**src/rtl/counter_syn_sched.sv**
```systemverilog
// Round-robin scheduler that shares one bus-synchronizer channel among NUM_REQ requesters.
// The winner's word is held for HOLD_CYCLES clocks and tagged by a toggle. An ack is sent when the hold ends.
module counter_syn_sched #(
    parameter int NUM_REQ     = 4,
    parameter int BUS_WIDTH   = 4,
    parameter int ID_WIDTH    = 2,
    parameter int HOLD_CYCLES = 6
) (
    input  logic                           i_clk,
    input  logic                           i_rstn,
    input  logic                           i_en,
    input  logic [NUM_REQ-1:0]             i_req,
    input  logic [NUM_REQ*BUS_WIDTH-1:0]   i_data,
    output logic [NUM_REQ-1:0]             o_ack,
    output logic                           o_busy,
    output logic [BUS_WIDTH-1:0]           o_syn_data,
    output logic [ID_WIDTH-1:0]            o_syn_id,
    output logic                           o_syn_tgl
);

    localparam int                  CNT_W    = $clog2(HOLD_CYCLES);
    localparam logic [CNT_W-1:0]    CNT_LOAD = CNT_W'(HOLD_CYCLES - 1);
    localparam logic [ID_WIDTH-1:0] PTR_RST  = ID_WIDTH'(NUM_REQ - 1);
    localparam logic [0:0]          ST_IDLE  = 1'b0;
    localparam logic [0:0]          ST_HOLD  = 1'b1;

    logic [0:0]           state_q, state_d;
    logic [CNT_W-1:0]     cnt_q, cnt_d;
    logic [ID_WIDTH-1:0]  ptr_q, ptr_d;
    logic [BUS_WIDTH-1:0] data_q, data_d;
    logic [ID_WIDTH-1:0]  id_q, id_d;
    logic                 tgl_q, tgl_d;
    logic                 busy_q, busy_d;
    logic [NUM_REQ-1:0]   ack_q, ack_d;

    logic [BUS_WIDTH-1:0] req_word [NUM_REQ];
    logic [NUM_REQ-1:0]   above_ptr;
    logic [NUM_REQ-1:0]   req_above;
    logic [ID_WIDTH-1:0]  win_above;
    logic [ID_WIDTH-1:0]  win_any;
    logic [ID_WIDTH-1:0]  winner;
    logic                 hit_above;
    logic                 req_any;
    logic                 start;
    logic                 hold_done;

    generate
        for (genvar gi = 0; gi < NUM_REQ; gi++) begin : g_req
            assign req_word[gi]  = i_data[gi*BUS_WIDTH +: BUS_WIDTH];
            assign above_ptr[gi] = (ID_WIDTH'(gi) > ptr_q);
            assign ack_d[gi]     = hold_done && (ptr_q == ID_WIDTH'(gi));
        end
    endgenerate

    // Round-robin: lowest request above the last grant wins, else wrap to the lowest request overall.
    assign req_above = i_req & above_ptr;
    assign hit_above = |req_above;
    assign req_any   = |i_req;

    always_comb begin
        win_above = '0;
        win_any   = '0;
        for (int k = NUM_REQ - 1; k >= 0; k--) begin
            if (req_above[k]) begin
                win_above = ID_WIDTH'(k);
            end
            if (i_req[k]) begin
                win_any = ID_WIDTH'(k);
            end
        end
    end

    assign winner    = hit_above ? win_above : win_any;
    assign start     = (state_q == ST_IDLE) && i_en && req_any;
    assign hold_done = (state_q == ST_HOLD) && (cnt_q == '0);

    always_comb begin
        state_d = state_q;
        cnt_d   = cnt_q;
        ptr_d   = ptr_q;
        data_d  = data_q;
        id_d    = id_q;
        tgl_d   = tgl_q;
        busy_d  = busy_q;
        if (start) begin
            state_d = ST_HOLD;
            cnt_d   = CNT_LOAD;
            ptr_d   = winner;
            data_d  = req_word[winner];
            id_d    = winner;
            tgl_d   = ~tgl_q;
            busy_d  = 1'b1;
        end else if (hold_done) begin
            // The following IDLE cycle is mandatory, which keeps the ack and the next capture apart.
            state_d = ST_IDLE;
            busy_d  = 1'b0;
        end else if (state_q == ST_HOLD) begin
            cnt_d = cnt_q - CNT_W'(1);
        end
    end

    always_ff @(posedge i_clk or negedge i_rstn) begin
        if (!i_rstn) begin
            state_q <= ST_IDLE;
            cnt_q   <= '0;
            ptr_q   <= PTR_RST;
            data_q  <= '0;
            id_q    <= '0;
            tgl_q   <= 1'b0;
            busy_q  <= 1'b0;
            ack_q   <= '0;
        end else begin
            state_q <= state_d;
            cnt_q   <= cnt_d;
            ptr_q   <= ptr_d;
            data_q  <= data_d;
            id_q    <= id_d;
            tgl_q   <= tgl_d;
            busy_q  <= busy_d;
            ack_q   <= ack_d;
        end
    end

    assign o_ack      = ack_q;
    assign o_busy     = busy_q;
    assign o_syn_data = data_q;
    assign o_syn_id   = id_q;
    assign o_syn_tgl  = tgl_q;

endmodule

```
**config.mk**
```make
export PLATFORM = asap7
export DESIGN_NAME = counter_syn_sched
export DESIGN_NICKNAME = d
export VERILOG_FILES = /design/src/rtl/counter_syn_sched.sv
export SDC_FILE = /design/constraint.sdc
export NUM_CORES = 1
export LEC_CHECK = 0
export BUFFER_PORTS_ARGS = -buffer_cell BUFx2_ASAP7_75t_R
export CAP_MARGIN = 20
export CORE_MARGIN = 1
export CORE_UTILIZATION = 40
export CORNER = TC
export CTS_BUF_LIST = BUFx4_ASAP7_75t_R
export DETAILED_ROUTE_END_ITERATION = 7
export GPL_ROUTABILITY_DRIVEN = 1
export PLACE_DENSITY = 0.66
export SLEW_MARGIN = 20
export SYNTH_ARGS = -nofsm -noshare
export SYNTH_HDL_FRONTEND = slang
export SYNTH_SLANG_ARGS = --single-unit
export TNS_END_PERCENT = 10
```
**constraint.sdc**
```tcl
# times in ps, capacitances in fF
create_clock -name i_clk -period 670 [get_ports i_clk]
set_input_delay 100.5 -clock i_clk [delete_from_list [all_inputs] [get_ports i_clk]]
set_output_delay 100.5 -clock i_clk [all_outputs]
set_load 1 [all_outputs]
```
==> results_dict.tcl <==
set metrics [dict create \
    dr_wl_m3_um 116 \
    synth_cell_types 23 \
    grt_remaining_overflow 0 \
    synth_area_um2 14.1 \
    die_h_um 7.94 \
    setup_violations 0 \
    layout_commonest_cell "BUFx2" \
    clockRootBuffer "BUFx4" \
    grt_pass1_vias 1050 \
    clk_path_buf_depth 2 \
    cts_tree "done" \
    routed-wl-m4_um 24 \
    finalPower_mw 0.141 \
    drtIter0Drc 15 \
    reg2reg_setup_slack_ps 397 \
    drcViolationCount 0 \
    arrival_ps 187 \
    finalInstanceArea_um2 18.5 \
    syn_area_per_cell_um2 0.145 \
    coreArea_um2 33.4 \
    grt_pass1_wl_um 436 \
    path_clk_slew_ps 20 \
    vdd_drop_max_mv 3.81 \
    required_ps 570 \
    layout_common_cells "BUFx2, INVx1, DFFASRHQNx1, TIEHIx1, AND2x2" \
    drt-m2-wl_um 84 \
    period_minus_slack_ps 288 \
    hold_class "in2async" \
    htreeDepth 1 \
    hold_slack_ps 53.5 \
    critical_path_class "reg2out" \
    seq_area_frac_synth_pct 45.7 \
    grt_usage_pct 5.43 \
    hold_viol_final 0 \
    dpl_cell_area_um2 18.1 \
    drtAntennaViolNets 0 \
    via_per_inst 5.43 \
    clock-sinks 17 \
    gp_congestion 0.506 \
    wire_per_inst_um 1.29 \
    io_buffer_count 34 \
    diodes 0 \
    die_x_um 7.94 \
    dpl.hpwl_um 215 \
    die_area_um2 63.0 \
    grt_max_degree 18 \
    critPathCaptureType "output port" \
    io_pins 35 \
    rsz0062_at_grt "false" \
    start_util_pct 42.2 \
    num_vias 1026 \
    r2r_start "state_q" \
    num-fill-cells 175 \
    cap_violations 0 \
    row_count 21 \
    final_util_pct 55.4 \
    status "complete, no violations" \
    hold_buffers 0 \
    period_share_pct 42.9 \
    tightest_slew_ps 81.7 \
    crit_fanout 6 \
    postCtsSetupBuffers 0 \
    cp-startpoint "state_q" \
    fin_tns_setup_ps 0 \
    cts-resized-gates 0 \
    fin_nets 171 \
    start_kind "flop" \
    routed_wirelength_um 244 \
    fmax_ghz 3.48 \
    area_growth_pct 31.0 \
    insertion_delay_ps 50 \
    yosys_warnings 1 \
    slew_headroom_pct 74.5 \
    drv_slew 0 \
    synthCells 97 \
    synth.ff_latch_count 17 \
    fin_skew_ps 2.65 \
    firstDrtPassIters 4 \
    p_leak_nw 11.1 \
    drive_above_1_share_pct 38.8 \
    p_per_area_nw_per_um2 7660 \
    cts_buffers 3 \
]
## report_power, final
group          switching (mW)  internal (mW)  leakage, nW  total, mW
combinational          0.0322         0.0318         7.74     0.0640
clock                 0.00887         0.0107        0.477     0.0196
sequential             0.0114         0.0464         2.93     0.0578
## sequential cells by signal, indices dropped and copies added, names as in the netlist
| signal | cells |
|---|---|
| o_syn_id | 2 |
| o_syn_data | 4 |
| o_ack | 4 |
| cnt_q | 3 |
| o_syn_tgl | 1 |
| state_q | 1 |
| ptr_q | 2 |
## final timing paths
path | endpoint | cells after the start
worst max register to register | o_syn_data[0] | 5
max in group asynchronous | ptr_q[1] | 1
worst max-delay path | o_busy | 2
worst min register to register | o_syn_id[1] | 1
min in group i_clk | o_syn_id[1] | 1
worst min-delay path | cnt_q[1] | 1
## cells by family after synthesis
kind of cell           after synthesis  synth area share [%]
AO/OA/AOI/OAI                       29                  25.9
XOR/XNOR                             1                  1.14
buffers and inverters               22                  8.69
flip-flops                          17                  45.7
other                                1                 0.310
AND/OR/NAND/NOR                     27                  18.3
## routing by layer
| layer | track usage (%) | up-vias | part of all wire (%) |
|---|---|---|---|
| M2 | 10.7 | 528 | 34 |
| M7 | 0 | - | 0 |
| M3 | 11.0 | 64 | 48 |
| M1 | - | 415 | - |
| M5 | 3.00 | 0 | 7.4 |
| M6 | 0 | 0 | 0 |
| M4 | 1.93 | 19 | 9.8 |
## layout make-up
class	instances	area (um2)	area share [%]
Tie cell	17	0.744	4.03
Tap cell	42	1.22	6.63
Inverter	18	0.787	4.26
Sequential cell	17	6.44	34.9
Timing Repair Buffer	34	2.48	13.4
Clock buffer	4	0.408	2.21
Multi-Input combinational cell	57	6.39	34.6
## stage by stage
stage | instances | worst slack (ps)
2_1_floorplan | 113 | 395
4_1_cts | 189 | 382
3_5_place_dp | 185 | 346
6_report | 189 | 382
5_1_grt | 189 | 376
3_3_place_gp | 185 | 352
## Yosys cell counts, drive strengths merged
cell type / count / area, um2
INV: 18 / 0.787
DFFASRHQN: 17 / 6.44
AND2: 10 / 0.875
AO221: 8 / 1.17
AO21: 6 / 0.525
NOR2: 5 / 0.554
OAI21: 5 / 0.583
AND4: 4 / 0.408
BUF: 4 / 0.437
OA211: 4 / 0.467
AOI21: 3 / 0.350
NAND2: 3 / 0.262
AND3: 2 / 0.175
AOI211: 2 / 0.350
OR3: 2 / 0.190
AOI221: 1 / 0.204
OR2: 1 / 0.117
TIEHI: 1 / 0.0437
XNOR2: 1 / 0.160
## worst max-delay path, cell delays in order (launching register included)
cell and delay, ps:
DFFASRHQNx1 76, INVx1 33, BUFx2 27
No activity file was read; power rests on OpenSTA's default activity.
